## src/rtl/sync_iis_tx_port_if.sv

```systemverilog
// Bundle of the serial audio transmitter's control, FIFO and line signals.
// master = transmitter side, slave = register block / FIFO / line side.
interface sync_iis_tx_port_if;
  logic        tx_en;
  logic [1:0]  regmap_iis_bitsnum;
  logic [1:0]  regmap_iis_port_sel;
  logic        regmap_iis_offset;
  logic        fifo_empty;
  logic [31:0] fifo_left_data;
  logic [31:0] fifo_right_data;
  logic        fifo_rd_en;
  logic        sck;
  logic        lrclk;
  logic        sdout;
  logic        underflow;
  logic        busy;

  modport master (
    input  tx_en,
    input  regmap_iis_bitsnum,
    input  regmap_iis_port_sel,
    input  regmap_iis_offset,
    input  fifo_empty,
    input  fifo_left_data,
    input  fifo_right_data,
    output fifo_rd_en,
    output sck,
    output lrclk,
    output sdout,
    output underflow,
    output busy
  );

  modport slave (
    output tx_en,
    output regmap_iis_bitsnum,
    output regmap_iis_port_sel,
    output regmap_iis_offset,
    output fifo_empty,
    output fifo_left_data,
    output fifo_right_data,
    input  fifo_rd_en,
    input  sck,
    input  lrclk,
    input  sdout,
    input  underflow,
    input  busy
  );
endinterface

```

## src/rtl/sync_iis_tx_port.sv

```systemverilog
// Clock-master serial audio transmitter: 64-sck frames in IIS/LJ/RJ/TDM,
// one left/right pair fetched from the output FIFO per frame.
module sync_iis_tx_port #(
  parameter int CLK_DIV = 4
) (
  input  logic                clk,
  input  logic                rst_n,
  sync_iis_tx_port_if.master  bus
);

  localparam int DIV_W = $clog2(CLK_DIV);
  localparam logic [DIV_W-1:0] DIV_LAST = DIV_W'(CLK_DIV - 1);

  localparam logic [1:0] FMT_IIS = 2'd0;
  localparam logic [1:0] FMT_RJ  = 2'd2;
  localparam logic [1:0] FMT_TDM = 2'd3;

  typedef enum logic [1:0] {
    ST_IDLE    = 2'd0,
    ST_PRELOAD = 2'd1,
    ST_RUN     = 2'd2
  } state_t;

  state_t            state_q, state_d;
  logic [DIV_W-1:0]  div_q, div_d;
  logic [5:0]        slot_q, slot_d;
  logic              sck_q, sck_d;
  logic              lrclk_q, lrclk_d;
  logic              sdout_q, sdout_d;
  logic              rd_en_q, rd_en_d;
  logic              underflow_q, underflow_d;
  logic              busy_q, busy_d;
  logic [1:0]        ps_q, ps_d;
  logic [1:0]        bn_q, bn_d;
  logic              off_q, off_d;
  logic [31:0]       act_l_q, act_l_d;
  logic [31:0]       act_r_q, act_r_d;
  logic [31:0]       hold_l_q, hold_l_d;
  logic [31:0]       hold_r_q, hold_r_d;
  logic [1:0]        fstage_q, fstage_d;
  logic              fok_q, fok_d;

  // Serial bit for slot s: locate the slot inside the left or right word window.
  function automatic logic slot_bit(input logic [5:0] s, input logic [1:0] ps,
                                    input logic [1:0] bn, input logic [31:0] l,
                                    input logic [31:0] r);
    logic [6:0] w;
    logic [6:0] sl;
    logic [6:0] sr;
    logic [6:0] s7;
    logic [4:0] k;
    logic       b;
    w  = (bn == 2'd3) ? 7'd32 : 7'd16 + {3'b000, bn, 2'b00};
    s7 = {1'b0, s};
    case (ps)
      FMT_RJ:  begin sl = 7'd32 - w; sr = 7'd64 - w; end
      FMT_TDM: begin sl = 7'd0;      sr = w;         end
      default: begin sl = 7'd0;      sr = 7'd32;     end
    endcase
    b = 1'b0;
    k = 5'd0;
    if ((s7 >= sl) && (s7 < sl + w)) begin
      k = 5'(7'd31 - (s7 - sl));
      b = l[k];
    end else if ((s7 >= sr) && (s7 < sr + w)) begin
      k = 5'(7'd31 - (s7 - sr));
      b = r[k];
    end
    return b;
  endfunction

  function automatic logic slot_lr(input logic [5:0] s, input logic [1:0] ps,
                                   input logic off);
    logic v;
    case (ps)
      FMT_IIS: v = (s >= 6'd31) && (s <= 6'd62);
      FMT_TDM: v = off ? (s == 6'd63) : (s == 6'd0);
      default: v = ~s[5];
    endcase
    return v;
  endfunction

  always_comb begin
    state_d     = state_q;
    div_d       = div_q;
    slot_d      = slot_q;
    sck_d       = sck_q;
    lrclk_d     = lrclk_q;
    sdout_d     = sdout_q;
    rd_en_d     = 1'b0;
    underflow_d = 1'b0;
    busy_d      = busy_q;
    ps_d        = ps_q;
    bn_d        = bn_q;
    off_d       = off_q;
    act_l_d     = act_l_q;
    act_r_d     = act_r_q;
    hold_l_d    = hold_l_q;
    hold_r_d    = hold_r_q;
    fstage_d    = fstage_q;
    fok_d       = fok_q;

    // Fetch pipeline: pop pulse, then FIFO data valid, then capture into holding.
    case (fstage_q)
      2'd1: fstage_d = 2'd2;
      2'd2: begin
        fstage_d = 2'd0;
        hold_l_d = fok_q ? bus.fifo_left_data  : 32'd0;
        hold_r_d = fok_q ? bus.fifo_right_data : 32'd0;
      end
      default: fstage_d = 2'd0;
    endcase

    case (state_q)
      ST_IDLE: begin
        sck_d   = 1'b1;
        sdout_d = 1'b0;
        busy_d  = 1'b0;
        lrclk_d = (bus.regmap_iis_port_sel == FMT_IIS);
        if (bus.tx_en) begin
          state_d     = ST_PRELOAD;
          busy_d      = 1'b1;
          ps_d        = bus.regmap_iis_port_sel;
          bn_d        = bus.regmap_iis_bitsnum;
          off_d       = bus.regmap_iis_offset;
          div_d       = '0;
          slot_d      = 6'd63;
          rd_en_d     = ~bus.fifo_empty;
          underflow_d = bus.fifo_empty;
          fok_d       = ~bus.fifo_empty;
          fstage_d    = 2'd1;
        end
      end

      ST_PRELOAD: begin
        if (fstage_q == 2'd2) begin
          state_d = ST_RUN;
          div_d   = '0;
        end
      end

      ST_RUN: begin
        if (div_q == DIV_LAST) begin
          div_d = '0;
          if (!sck_q) begin
            sck_d = 1'b1;
          end else if ((slot_q == 6'd63) && !bus.tx_en) begin
            state_d = ST_IDLE;
            sck_d   = 1'b1;
            sdout_d = 1'b0;
            busy_d  = 1'b0;
            lrclk_d = (bus.regmap_iis_port_sel == FMT_IIS);
          end else begin
            sck_d  = 1'b0;
            slot_d = slot_q + 6'd1;
            if (slot_d == 6'd0) begin
              ps_d    = bus.regmap_iis_port_sel;
              bn_d    = bus.regmap_iis_bitsnum;
              off_d   = bus.regmap_iis_offset;
              act_l_d = hold_l_q;
              act_r_d = hold_r_q;
            end
            if (slot_d == 6'd63) begin
              if (bus.tx_en) begin
                rd_en_d     = ~bus.fifo_empty;
                underflow_d = bus.fifo_empty;
                fok_d       = ~bus.fifo_empty;
                fstage_d    = 2'd1;
              end else begin
                // A suppressed fetch leaves silence queued in case tx_en returns.
                hold_l_d = 32'd0;
                hold_r_d = 32'd0;
              end
            end
            sdout_d = slot_bit(slot_d, ps_d, bn_d, act_l_d, act_r_d);
            lrclk_d = slot_lr(slot_d, ps_d, off_d);
          end
        end else begin
          div_d = div_q + DIV_W'(1);
        end
      end

      default: state_d = ST_IDLE;
    endcase
  end

  always_ff @(posedge clk or negedge rst_n) begin
    if (!rst_n) begin
      state_q     <= ST_IDLE;
      div_q       <= '0;
      slot_q      <= 6'd63;
      sck_q       <= 1'b1;
      lrclk_q     <= 1'b0;
      sdout_q     <= 1'b0;
      rd_en_q     <= 1'b0;
      underflow_q <= 1'b0;
      busy_q      <= 1'b0;
      ps_q        <= 2'd0;
      bn_q        <= 2'd0;
      off_q       <= 1'b0;
      act_l_q     <= 32'd0;
      act_r_q     <= 32'd0;
      hold_l_q    <= 32'd0;
      hold_r_q    <= 32'd0;
      fstage_q    <= 2'd0;
      fok_q       <= 1'b0;
    end else begin
      state_q     <= state_d;
      div_q       <= div_d;
      slot_q      <= slot_d;
      sck_q       <= sck_d;
      lrclk_q     <= lrclk_d;
      sdout_q     <= sdout_d;
      rd_en_q     <= rd_en_d;
      underflow_q <= underflow_d;
      busy_q      <= busy_d;
      ps_q        <= ps_d;
      bn_q        <= bn_d;
      off_q       <= off_d;
      act_l_q     <= act_l_d;
      act_r_q     <= act_r_d;
      hold_l_q    <= hold_l_d;
      hold_r_q    <= hold_r_d;
      fstage_q    <= fstage_d;
      fok_q       <= fok_d;
    end
  end

  assign bus.fifo_rd_en = rd_en_q;
  assign bus.sck        = sck_q;
  assign bus.lrclk      = lrclk_q;
  assign bus.sdout      = sdout_q;
  assign bus.underflow  = underflow_q;
  assign bus.busy       = busy_q;

endmodule

```

## src/flat_wrapper.sv

```systemverilog
// flat-port wrapper written by rule: the top's interface ports become plain ports
module sync_iis_tx_port_flat 
#(
  parameter int CLK_DIV = 4
)
  (clk, rst_n, bus_tx_en, bus_regmap_iis_bitsnum, bus_regmap_iis_port_sel, bus_regmap_iis_offset, bus_fifo_empty, bus_fifo_left_data, bus_fifo_right_data, bus_fifo_rd_en, bus_sck, bus_lrclk, bus_sdout, bus_underflow, bus_busy);
  sync_iis_tx_port_if bus_i ();
  input  logic clk;
  input  logic rst_n;
  input wire logic [$bits(bus_i.tx_en)-1:0] bus_tx_en;
  input wire logic [$bits(bus_i.regmap_iis_bitsnum)-1:0] bus_regmap_iis_bitsnum;
  input wire logic [$bits(bus_i.regmap_iis_port_sel)-1:0] bus_regmap_iis_port_sel;
  input wire logic [$bits(bus_i.regmap_iis_offset)-1:0] bus_regmap_iis_offset;
  input wire logic [$bits(bus_i.fifo_empty)-1:0] bus_fifo_empty;
  input wire logic [$bits(bus_i.fifo_left_data)-1:0] bus_fifo_left_data;
  input wire logic [$bits(bus_i.fifo_right_data)-1:0] bus_fifo_right_data;
  output wire logic [$bits(bus_i.fifo_rd_en)-1:0] bus_fifo_rd_en;
  output wire logic [$bits(bus_i.sck)-1:0] bus_sck;
  output wire logic [$bits(bus_i.lrclk)-1:0] bus_lrclk;
  output wire logic [$bits(bus_i.sdout)-1:0] bus_sdout;
  output wire logic [$bits(bus_i.underflow)-1:0] bus_underflow;
  output wire logic [$bits(bus_i.busy)-1:0] bus_busy;
  assign bus_i.tx_en = bus_tx_en;
  assign bus_i.regmap_iis_bitsnum = bus_regmap_iis_bitsnum;
  assign bus_i.regmap_iis_port_sel = bus_regmap_iis_port_sel;
  assign bus_i.regmap_iis_offset = bus_regmap_iis_offset;
  assign bus_i.fifo_empty = bus_fifo_empty;
  assign bus_i.fifo_left_data = bus_fifo_left_data;
  assign bus_i.fifo_right_data = bus_fifo_right_data;
  assign bus_fifo_rd_en = bus_i.fifo_rd_en;
  assign bus_sck = bus_i.sck;
  assign bus_lrclk = bus_i.lrclk;
  assign bus_sdout = bus_i.sdout;
  assign bus_underflow = bus_i.underflow;
  assign bus_busy = bus_i.busy;
  sync_iis_tx_port #(.CLK_DIV(CLK_DIV)) u_core (.clk(clk), .rst_n(rst_n), .bus(bus_i));
endmodule
```

## config.mk

```make
export PLATFORM = asap7
export DESIGN_NAME = sync_iis_tx_port_flat
export DESIGN_NICKNAME = d
export VERILOG_FILES = /design/src/rtl/sync_iis_tx_port_if.sv /design/src/rtl/sync_iis_tx_port.sv /design/src/flat_wrapper.sv
export SDC_FILE = /design/constraint.sdc
export NUM_CORES = 1
export LEC_CHECK = 0
export ABC_CLOCK_PERIOD_IN_PS = 480
export BUFFER_PORTS_ARGS = -buffer_cell BUFx2_ASAP7_75t_R
export CORE_MARGIN = 1.5
export CORE_UTILIZATION = 40
export CORNER = BC
export CTS_BUF_LIST = BUFx4_ASAP7_75t_R BUFx8_ASAP7_75t_R
export DETAILED_ROUTE_END_ITERATION = 12
export PLACE_DENSITY = 0.66
export SLEW_MARGIN = 20
export SYNTH_ARGS = -nofsm -noshare
export SYNTH_HDL_FRONTEND = slang
export SYNTH_SLANG_ARGS = --single-unit
export TNS_END_PERCENT = 10
```

## constraint.sdc

```tcl
# times in ps, capacitances in fF
create_clock -name clk -period 480 [get_ports clk]
set_input_delay 96 -clock clk [delete_from_list [all_inputs] [get_ports clk]]
set_output_delay 96 -clock clk [all_outputs]
set_load 0.5 [all_outputs]
```

# Word level (Yosys, flattened, before mapping)
# Index checks and enable logic that the tools add are counted.
# classes
n_addsub,11
n_lt_le_gt_ge,8
n_eq_ne,17
n_mux,132
n_bitwise,3
n_reduce_logical,19
# op_table
op,n
$mux 32,26
$mux 7,10
$mux 2,32
$mux 1,42
$mux 6,4
$pmux 1 s2,9
$reduce_and 5->1,3
$add 7x7->7,2
$ge 6x7->1,2
$lt 6x7->1,2
$pmux 7 s2,1
$eq 2x2->1 const B,6
$eq 6x6->1 const B,2
$lt 5x6->1 const B,2
$pmux 2 s2,3
$pmux 2 s3,2
$pmux 6 s2,1
$bmux 1 s5,2
$ne 2x1->1 const B,5
$sub 5x5->5,2
$sub 5x5->5 const A,2
$reduce_and 4->1,2
$sub 6x7->7 const A,1
$sub 7x7->7 const A,1
other kinds (16),26
# totals
register_bits,152
input_bits,73
out_inout_bits,6
wordCells,208

# Logic depth before layout (Yosys ltp)
# Gate-level depths: netlist (run 1).
# logic_depth
word_depth,25
ltp_mapped,14
ltp_nobuf,11

# Least setup slack after synthesis (run 1)
# OpenSTA, ideal clock, no wires.
# synth_path
kind,reg-to-reg
from,register u_core.slot_q[3]
to,register u_core.sdout_q (netlist: u_core.bus.sdout)
setup_ps,5.9
arrival_time_ps,342.1
path_slack_ps,132.0
path_stages_with_launch,14
n_path_buf,2
cell_sequence,DFFASRHQNx1 OR5x1 BUFx3 BUFx3 OR3x1 AND2x2 AOI21x1 OAI21x1 FAx1 INVx1 AO221x1 AND5x1 OR4x1 AO222x2
# synth_via
elab_chain_cells,25
# synth_lines
item,line,source
from (decl),sync_iis_tx_port.sv:26,"logic [5:0] slot_q, slot_d;"
from (signal assigned),sync_iis_tx_port.sv:210,slot_q <= slot_d;
$add 6x1->6,sync_iis_tx_port.sv:155,slot_d = slot_q + 6'd1;
$logic_not 6->1,sync_iis_tx_port.sv:156,if (slot_d == 6'd0) begin
$mux 2,sync_iis_tx_port.sv:156,
$mux 2,sync_iis_tx_port.sv:147,end else if ((slot_q == 6'd63) && !bus.tx_en) begin
$mux 2,sync_iis_tx_port.sv:145,if (!sck_q) begin
$mux 2,sync_iis_tx_port.sv:143,if (div_q == DIV_LAST) begin
$mux 2,sync_iis_tx_port.sv:114,case (state_q)
$add 5x4->6 / $eq 2x2->1 (equally long branches),sync_iis_tx_port.sv:53,"w = (bn == 2'd3) ? 7'd32 : 7'd16 + {3'b000, bn, 2'b00};"
[9 not listed],--,
$bmux 1 s5,sync_iis_tx_port.sv:67,b = r[k];
$mux 1 (implied by the code),sync_iis_tx_port.sv:67,
$mux 1,sync_iis_tx_port.sv:65,end else if ((s7 >= sr) && (s7 < sr + w)) begin
$mux 1,sync_iis_tx_port.sv:62,if ((s7 >= sl) && (s7 < sl + w)) begin
$mux 1 *,sync_iis_tx_port.sv:147,
$mux 1 *,sync_iis_tx_port.sv:145,
$mux 1 *,sync_iis_tx_port.sv:143,
$pmux 1 s2 *,sync_iis_tx_port.sv:114,
to (signal assigned),sync_iis_tx_port.sv:213,sdout_q <= sdout_d;
to (decl),sync_iis_tx_port.sv:29,"logic sdout_q, sdout_d;"
# Mark *: on every way between the ends. The rest lies on a longest branch, timed or not. The select of a mux whose other input is x is not followed.
# A chain may end at the register's enable or synchronous reset.

# Worst setup path in the final report (run 1)
# layout_path
from,register u_core.slot_q[2]
to,register u_core.sdout_q (netlist: u_core.bus.sdout)
# The elaborated chain is that of the path after synthesis.

==> flow_summary.json, run 1 <==
{
  "synthTopCellsByArea": "DFFASRHQNx1 43%, OA21x2 7.2%, AOI21x1 6.0%, OR3x1 5.3%, AND3x1 5.1%",
  "clkSlewWorstSetupHoldPaths_ps": 15,
  "die-area_um2": 450,
  "die-height_um": 21.2,
  "netlist_area_um2": 133,
  "cts_setup_buffers": 0,
  "drtIter0Drc": 270,
  "clockBufferDepth": 2,
  "tns_ps": 0,
  "drtPass1Iterations": 4,
  "hp-class": "reg -> reg",
  "finalCriticalPeriod_ps": 398,
  "vias": 9466,
  "h-tree-depth": 4,
  "p_leak_nw": 81.6,
  "setup_viol": 0,
  "slew_headroom_pct": 32.6,
  "port_buffers": 78,
  "core_area_um2": 329,
  "gr-usage-all-layers_pct": 7.72,
  "hold_end": "u_core.act_l_q[10]",
  "dp_hpwl_um": 1910,
  "nets": 1206,
  "synth_commonest_cells": "152 x DFFASRHQNx1, 100 x INVx1, 94 x OA21x2, 81 x OR3x1, 78 x AND3x1",
  "tightest_slew_ps": 216,
  "cts_buffers": 17,
  "rsz0062_at_grt": "no",
  "multi_input_area_um2": 65.0,
  "power_density_nw_per_um2": 11100,
  "yosys.cell_count.top_type": "DFFASRHQNx1",
  "wl_per_cell_um": 2.25,
  "final_max_slew_viol_count": 0,
  "n_antenna_cell": 0,
  "drt-vias-per-instance": 7.40,
  "pin_count": 79,
  "syn_avg_cell_area_um2": 0.140,
  "finalHoldViolations": 0,
  "ys_warn_count": 1,
  "min-delay-start": "u_core.act_l_q[10]",
  "drv_cap": 0,
  "initial_core_util_pct": 40.3,
  "final_antenna_net_count": 0,
  "reg2reg_from": "u_core.slot_q[2]",
  "grt-ovfl-total": 0,
  "clock_skew_ps": 5.74,
  "reg2regPathDepth": 10,
  "startpoint_type": "flip-flop",
  "synth_top_area_cell": "DFFASRHQNx1",
  "r2r_slack_ps": 82,
  "power.total_mw": 1.68,
  "timing.critical_path.slowest_stage_cell": "DFFASRHQNx1",
  "grt_pass1_vias": 8609,
  "period_share_pct": 83.0,
  "layout-drive-gt1-share_pct": 25.7,
  "rr_endpoint": "u_core.bus.sdout",
  "cts_tree": "done",
  "final_area_um2": 151,
  "clkSinkCount": 152,
  "worstPathMaxFanout": 49,
  "drc": 0,
  "fill_cells": 1685,
  "min_path_cells": 1,
  "synth-seq-cells": 152,
  "syn_inst": 948,
  "gp_congestion": 0.585,
  "layout-area-overhead-vs-synth_pct": 13.6,
  "grt_pass1_wl_um": 4580,
  "placed_cell_area_um2": 145,
  "finalWirelength_um": 2880,
  "rows": 67,
  "cp_cell_sequence": "OR5x1, BUFx3, NOR2x2, BUFx6f, AOI211x1, OA221x2, AO221x1, AND5x1, OR4x1, AO222x2",
  "ctsResizeCount": 0,
  "synth_top_area_share_pct": 43.4,
  "fmax_mhz": 2510,
  "insertion_delay_ps": 61,
  "ys_async_sr_fraction_pct": 100,
  "critPathRequiredTime_ps": 534,
  "status": "completed",
  "grt_max_degree": 75,
  "critPathCaptureType": "flip-flop",
  "ctsHoldBuffers": 0,
  "cp.arrival_ps": 452,
  "setup.worst_path.class": "reg -> reg",
  "synthFlopType": "DFFASRHQNx1",
  "ctsRootBufferMaster": "BUFx4",
  "register_area_um2": 57.6,
  "ys_seq_area_share_pct": 43.4,
  "dieWidth_um": 21.2,
  "peakVddDrop_mv": 3.06,
  "synth.distinct_cells": 41,
  "slowest_delay_ps": 63
}
[worst max-delay path: cells and delay by family, from the launching register on]
family                 cells  cell delay (ps)
and+or+nand+nor            4              123
buffers and inverters      2               65
DFF                        1               63
AOI/OAI and AO/OA          4              112
[cell usage in the layout (no fill, tap or decap), types with 2 or more instances in the layout]
master	instances
AND5x1	2
AND3x1	78
DFFASRHQNx1	152
BUFx3	11
AO221x1	18
AOI22x1	8
AOI211x1	16
CKINVDCx6p67	5
NAND2x1	24
XOR2x2	2
OA211x2	23
AND2x2	12
INVx5	4
OAI21x1	10
BUFx2	77
AO211x2	3
XNOR2x2	10
NOR2x1	75
AO22x1	3
OR2x2	7
OA31x2	3
BUFx6f	7
TIEHIx1	152
AO32x1	2
NAND2x2	2
AOI21x1	68
AO21x1	30
AND4x1	14
INVx1	100
NOR3x1	3
OA21x2	94
OA221x2	4
OR4x1	11
BUFx8	16
INVx4	4
OR3x1	81
[worst max-delay path by stage]
stage | startpoint | to | cells after the start
floorplan | u_core.slot_q[3] | u_core.bus.sdout | 13
CTS | u_core.slot_q[1] | u_core.bus.sdout | 11
global placement | u_core.slot_q[1] | u_core.bus.sdout | 11
global route | u_core.slot_q[1] | u_core.bus.sdout | 11
detailed placement | u_core.slot_q[1] | u_core.bus.sdout | 11
finish | u_core.slot_q[2] | u_core.bus.sdout | 10
[stage by stage]
stage,hold slack (ps),instances,setup WS [ps],utilization (%)
after global routing,38.6,1279,71.4,45.8
after detailed placement,38.6,1247,92.6,44.1
final,38.7,1279,81.5,45.8
after floorplan,36.9,1099,132,-
after global placement,38.2,1247,93.6,44.1
after CTS,38.8,1279,86.0,45.8
[sequential cells by signal, summed over array words and instances, names as in the netlist, 2 cells and up]
name / count
u_core.hold_l_q: 32
u_core.hold_r_q: 32
u_core.bn_q: 2
u_core.act_l_q: 32
u_core.state_q: 2
u_core.ps_q: 2
u_core.fstage_q: 2
u_core.div_q: 2
u_core.slot_q: 6
u_core.act_r_q: 32
[routing by layer]
metal	part of all wire [%]	vias to the layer above	wire, um	global-route usage, %
M1	-	3512	-	-
M2	39	5356	1120	18.3
M3	50	524	1430	15.2
M4	8.2	74	237	2.06
M5	3.0	0	86	2.21
M6	0	0	0	0
M7	0	-	0	0
[cell type report]
| cell class | instances | area share, % |
|---|---|---|
| multi-input combinational | 614 | 43.1 |
| sequential | 152 | 38.2 |
| timing repair buffer | 95 | 5.03 |
| tie | 152 | 4.40 |
| inverter | 100 | 2.90 |
| tap | 134 | 2.59 |
| clock buffer | 17 | 1.92 |
| clock inverter | 15 | 1.92 |
[kinds of logic (layout without fill, tap and decap cells)]
kind of cell    after synthesis  in the layout  share of synthesized area (%)
fa+ha+maj                     2              2                          0.252
simple gates                313            313                           21.2
buf+inv                     181            227                           7.88
compound gates              287            287                           25.8
flops                       152            152                           43.4
xor+xnor                     12             12                           1.45
other cells                   1            152                         0.0329
[report_power, final]
part / internal (mW) / switching, mW / total [mW]
registers: 0.590 / 0.126 / 0.715
clock network: 0.183 / 0.220 / 0.403
logic: 0.299 / 0.260 / 0.558
No activity file was read; power rests on OpenSTA's default activity.
==> run 2: changes to the inputs <==
- ABC_CLOCK_PERIOD_IN_PS: 480 -> 370
- clock period: 480 -> 370 ps (I/O delays scaled with it)
==> run 2 against run 1 <==
Net effect:
- critical path depth increased by 1
- global-route usage barely moved
- die area unchanged
- fmax grew 11%
- non-clock buffer count grew 23
- largest power group unchanged
- sequential share of layout area shrank 0.27 points
- sequential power is 27% higher
- sequential cell count stayed put
- first-iteration DRC count up 28%
- core utilization rose by 0.32 points
- hold slack got worse by 18 ps
==> flow_summary.json, run 2 (synthesized netlist as in run 1, its figures left out) <==
{
  "finalHoldViolations": 0,
  "drc": 0,
  "period_share_pct": 97.0,
  "core_area_um2": 329,
  "grt_pass1_wl_um": 4610,
  "drt-vias-per-instance": 7.37,
  "finalCriticalPeriod_ps": 359,
  "nets": 1229,
  "tns_ps": 0,
  "layout-drive-gt1-share_pct": 27.3,
  "drv_cap": 0,
  "clock_skew_ps": 6.71,
  "wl_per_cell_um": 2.21,
  "grt_max_degree": 67,
  "hp-class": "in -> reg",
  "grt_pass1_vias": 8729,
  "clkSlewWorstSetupHoldPaths_ps": 15,
  "clkSinkCount": 152,
  "ctsRootBufferMaster": "BUFx4",
  "worstPathMaxFanout": 23,
  "dp_hpwl_um": 2030,
  "cts_buffers": 17,
  "layout-area-overhead-vs-synth_pct": 14.4,
  "post-route-util_pct": 46.2,
  "initial_core_util_pct": 40.3,
  "vias": 9594,
  "final_antenna_net_count": 0,
  "fmax_mhz": 2780,
  "dieWidth_um": 21.2,
  "slowest_delay_ps": 49,
  "pin_count": 79,
  "setup.worst_path.class": "reg -> reg",
  "routed-wl-m3_um": 1420,
  "power_density_nw_per_um2": 14200,
  "rows": 67,
  "rsz0062_at_grt": "no",
  "cp_cell_sequence": "BUFx3, NOR3x2, AO21x1, AND2x2, NAND2x1, FAx1, INVx1, AO221x1, AND5x1, OR4x1, AO222x2",
  "h-tree-depth": 4,
  "port_buffers": 78,
  "die-area_um2": 450,
  "insertion_delay_ps": 62,
  "m2_length_um": 1130,
  "cts_tree": "done",
  "die-height_um": 21.2,
  "final_max_slew_viol_count": 0,
  "crit_family": "simple AND/OR/NAND/NOR gates",
  "n_antenna_cell": 0,
  "gr-usage-all-layers_pct": 7.73,
  "setup_viol": 0,
  "slew_headroom_pct": 37.9,
  "cp.arrival_ps": 411,
  "p_leak_nw": 84.6,
  "critPathRequiredTime_ps": 422,
  "clockBufferDepth": 2,
  "timing.critical_path.slowest_stage_cell": "FAx1",
  "gp_congestion": 0.584,
  "final_cell_mix": "152 x DFFASRHQNx1, 152 x TIEHIx1, 100 x INVx1",
  "tightest_slew_ps": 199,
  "worst-path-buf-inv": 2,
  "startpoint_type": "flip-flop",
  "peakVddDrop_mv": 3.33,
  "grt-ovfl-total": 0,
  "dr_wl_m4_um": 245,
  "drtPass1Iterations": 6,
  "drtIter0Drc": 345,
  "finalWirelength_um": 2880,
  "critPathCaptureType": "flip-flop",
  "status": "completed"
}
-- run 2: cell count changes in the layout (fill, tap and decap cells not counted), sizes merged --
cell and change:
BUF +25, CKINVDC -5, INV +3
-- run 2: layer usage --
layer | GRT usage [%] | up-vias | share of wire (%)
M7 | 0 | - | 0
M6 | 0 | 0 | 0
M5 | 2.05 | 0 | 2.8
M4 | 1.73 | 72 | 8.5
M3 | 15.1 | 545 | 49
M2 | 18.9 | 5420 | 39
M1 | - | 3557 | -
-- run 2: final cells by class --
class | count | area [um^2]
Fill cell | 1720 | 177
Tie cell | 152 | 6.65
Timing Repair Buffer | 118 | 9.72
Clock inverter | 13 | 1.34
Multi-Input combinational cell | 614 | 65.1
Inverter | 100 | 4.37
Sequential cell | 152 | 57.6
Tap cell | 134 | 3.91
Clock buffer | 19 | 3.25
-- run 2: through the flow --
stage / instance area [um^2] / setup slack, ps / total power, mW / hold WS (ps) / cells
floorplan: 139 / 22.0 / 1.55 / 36.9 / 1099
global placement: 147 / 12.7 / 1.66 / 38.1 / 1270
detailed placement: 147 / 9.16 / 1.66 / 38.6 / 1270
CTS: 152 / 4.36 / 2.16 / 19.3 / 1302
global route: 152 / 0.731 / 2.23 / 17.0 / 1302
finish: 152 / 10.9 / 2.16 / 20.6 / 1302
-- run 2: path summary, 6_finish.rpt --
kind	startpoint	to	slack, ps	cells past startpoint
setup / recovery	u_core.slot_q[0]	u_core.bus.sdout	11	11
hold / removal	bus_fifo_empty	u_core.bus.fifo_rd_en	21	2
setup reg to reg	u_core.slot_q[0]	u_core.bus.sdout	11	11
hold reg to reg	u_core.act_r_q[4]	u_core.act_r_q[4]	39	1
max in group asynchronous	rst_n	u_core.hold_l_q[10]	261	2
min in group asynchronous	rst_n	u_core.act_r_q[23]	22	1
-- run 2: report_power, final --
| group | total (mW) | internal [mW] | leakage, nW | switching, mW |
|---|---|---|---|---|
| combinational | 0.742 | 0.390 | 62.6 | 0.352 |
| sequential | 0.909 | 0.766 | 18.4 | 0.144 |
| clock | 0.504 | 0.249 | 3.66 | 0.255 |
-- run 2: timing repair --
action | CTS | global route
setup buffers | 0 | 0
pin swaps | 0 | 0
hold buffers | 0 | 0
setup endpoints to repair | 1 | 1
gates resized for setup | 1 | 1
==> run 3: changes to the inputs <==
- CORE_MARGIN: 1.5 -> 2
- SKIP_LAST_GASP: not set -> 1
==> run 3 against run 2 <==
Net effect:
- first-iteration DRC count shrank 29%
- wire length grew 1.4%
- total power shrank 0.55%
- cell count shrank 0.38%
- clock power shrank 2%
- sequential power grew 0.6%
- final area shrank 0.30%
- non-clock buffer count shrank 3
- largest cell class unchanged
==> flow_summary.json, run 3 (synthesized netlist as in run 1, its figures left out) <==
{
  "status": "completed",
  "rsz0062_at_grt": "no",
  "slew_headroom_pct": 55.4,
  "die-area_um2": 494,
  "drt-vias-per-instance": 7.37,
  "tightest_slew_ps": 143,
  "final_cell_mix": "152 x DFFASRHQNx1, 152 x TIEHIx1, 100 x INVx1",
  "slowest_delay_ps": 46,
  "pin_count": 79,
  "reg2regPathDepth": 12,
  "drc": 0,
  "p_leak_nw": 84.1,
  "power_density_nw_per_um2": 14100,
  "core_area_um2": 323,
  "clockBufferDepth": 2,
  "startpoint_type": "flip-flop",
  "n_antenna_cell": 0,
  "clock_skew_ps": 7.20,
  "rows": 66,
  "finalHoldViolations": 0,
  "cts_tree": "done",
  "setup_viol": 0,
  "ctsHoldBuffers": 0,
  "finalWirelength_um": 2920,
  "clkSinkCount": 152,
  "layout-drive-gt1-share_pct": 27.0,
  "timing.critical_path.slowest_stage_cell": "DFFASRHQNx1",
  "cp.arrival_ps": 414,
  "gp_congestion": 0.582,
  "finalCriticalPeriod_ps": 362,
  "hp-class": "in -> reg",
  "nets": 1226,
  "layout.cells.non_filler": 1297,
  "h-tree-depth": 4,
  "dp_hpwl_um": 2090,
  "grt_pass1_vias": 8651,
  "cp_cell_sequence": "BUFx6f, NOR3x2, AO21x1, AND2x2, NAND2x1, FAx1, BUFx3, INVx1, AO221x1, AND5x1, OR4x1, AO222x2",
  "wl_per_cell_um": 2.25,
  "critPathCaptureType": "flip-flop",
  "peakVddDrop_mv": 3.92,
  "critPathRequiredTime_ps": 422,
  "grt-ovfl-total": 0,
  "dp.cells": 1264,
  "dieWidth_um": 22.2,
  "fmax_mhz": 2760,
  "initial_core_util_pct": 41.1,
  "die-height_um": 22.2,
  "worstPathMaxFanout": 47,
  "grt_max_degree": 56,
  "drtPass1Iterations": 4,
  "port_buffers": 78,
  "setup.worst_path.class": "reg -> reg",
  "layout-area-overhead-vs-synth_pct": 14.1,
  "min_path_cells": 2,
  "tns_ps": 0,
  "cts_buffers": 17,
  "drtIter0Drc": 246,
  "grt_pass1_wl_um": 4590,
  "insertion_delay_ps": 62,
  "fill_cells": 1692,
  "clkSlewWorstSetupHoldPaths_ps": 14,
  "final_antenna_net_count": 0,
  "gr-usage-all-layers_pct": 7.16,
  "ctsRootBufferMaster": "BUFx4",
  "vias": 9554,
  "period_share_pct": 97.9,
  "drv_cap": 0,
  "final_max_slew_viol_count": 0
}
-- run 3: worst paths after layout --
kind	from	to	slack (ps)
min in group asynchronous	rst_n	u_core.hold_r_q[4]	32
min reg2reg	u_core.act_r_q[8]	u_core.act_r_q[8]	39
max in group asynchronous	rst_n	u_core.off_q	247
min	bus_fifo_empty	u_core.bus.fifo_rd_en	22
max reg2reg	u_core.slot_q[1]	u_core.bus.sdout	8
max	u_core.slot_q[1]	u_core.bus.sdout	8
-- run 3: per-stage QoR --
step / setup slack [ps] / total power [mW] / area (um^2) / utilization, % / hold slack, ps
after floorplan: 22.0 / 1.55 / 139 / - / 36.9
after global placement: 13.0 / 1.66 / 147 / 45.4 / 38.4
after detailed placement: 5.18 / 1.66 / 147 / 45.4 / 38.9
after CTS: 9.99 / 2.15 / 151 / 46.8 / 18.6
after global routing: 1.33 / 2.22 / 152 / 46.9 / 18.3
final: 7.94 / 2.14 / 152 / 46.9 / 21.9
-- run 3: area by class of cell --
cell class	count	area, um^2	share of cell area (%)
inverters	100	4.37	2.89
flip-flops and latches	152	57.6	38.0
clock buffers	18	3.08	2.03
tie cells	152	6.65	4.39
clock inverters	14	1.40	0.924
repair buffers	115	9.46	6.24
multi-input cells	614	65.1	43.0
well taps	132	3.85	2.54
-- run 3: power by group --
| part | total [mW] | switching [mW] | internal [mW] |
|---|---|---|---|
| combinational | 0.736 | 0.346 | 0.390 |
| clock | 0.494 | 0.257 | 0.237 |
| sequential | 0.914 | 0.149 | 0.765 |
| total | 2.14 | 0.751 | 1.39 |
-- run 3: timing repair --
action | 4_1_cts | 5_1_grt
resized for setup | 1 | 0
setup endpoints to repair | 1 | 1
pin swaps | 0 | 1
setup buffers | 0 | 1
-- run 3: layer usage --
metal | global-route usage, % | vias to the layer above | wire (um)
M3 | 13.8 | 482 | 1410
M5 | 2.07 | 0 | 96
M1 | - | 3551 | -
M6 | 0 | 0 | 0
M4 | 1.73 | 69 | 233
M2 | 17.4 | 5452 | 1180
M7 | 0 | - | 0
-- run 3: critical path, delay by kind of cell, from the launching register on --
kind                     cells  cell delay [ps]
buffers and inverters        3               57
AO/OA/AOI/OAI                3               83
adder cells (fa/ha/maj)      1               36
flip-flops                   1               46
AND/OR/NAND/NOR              5              122
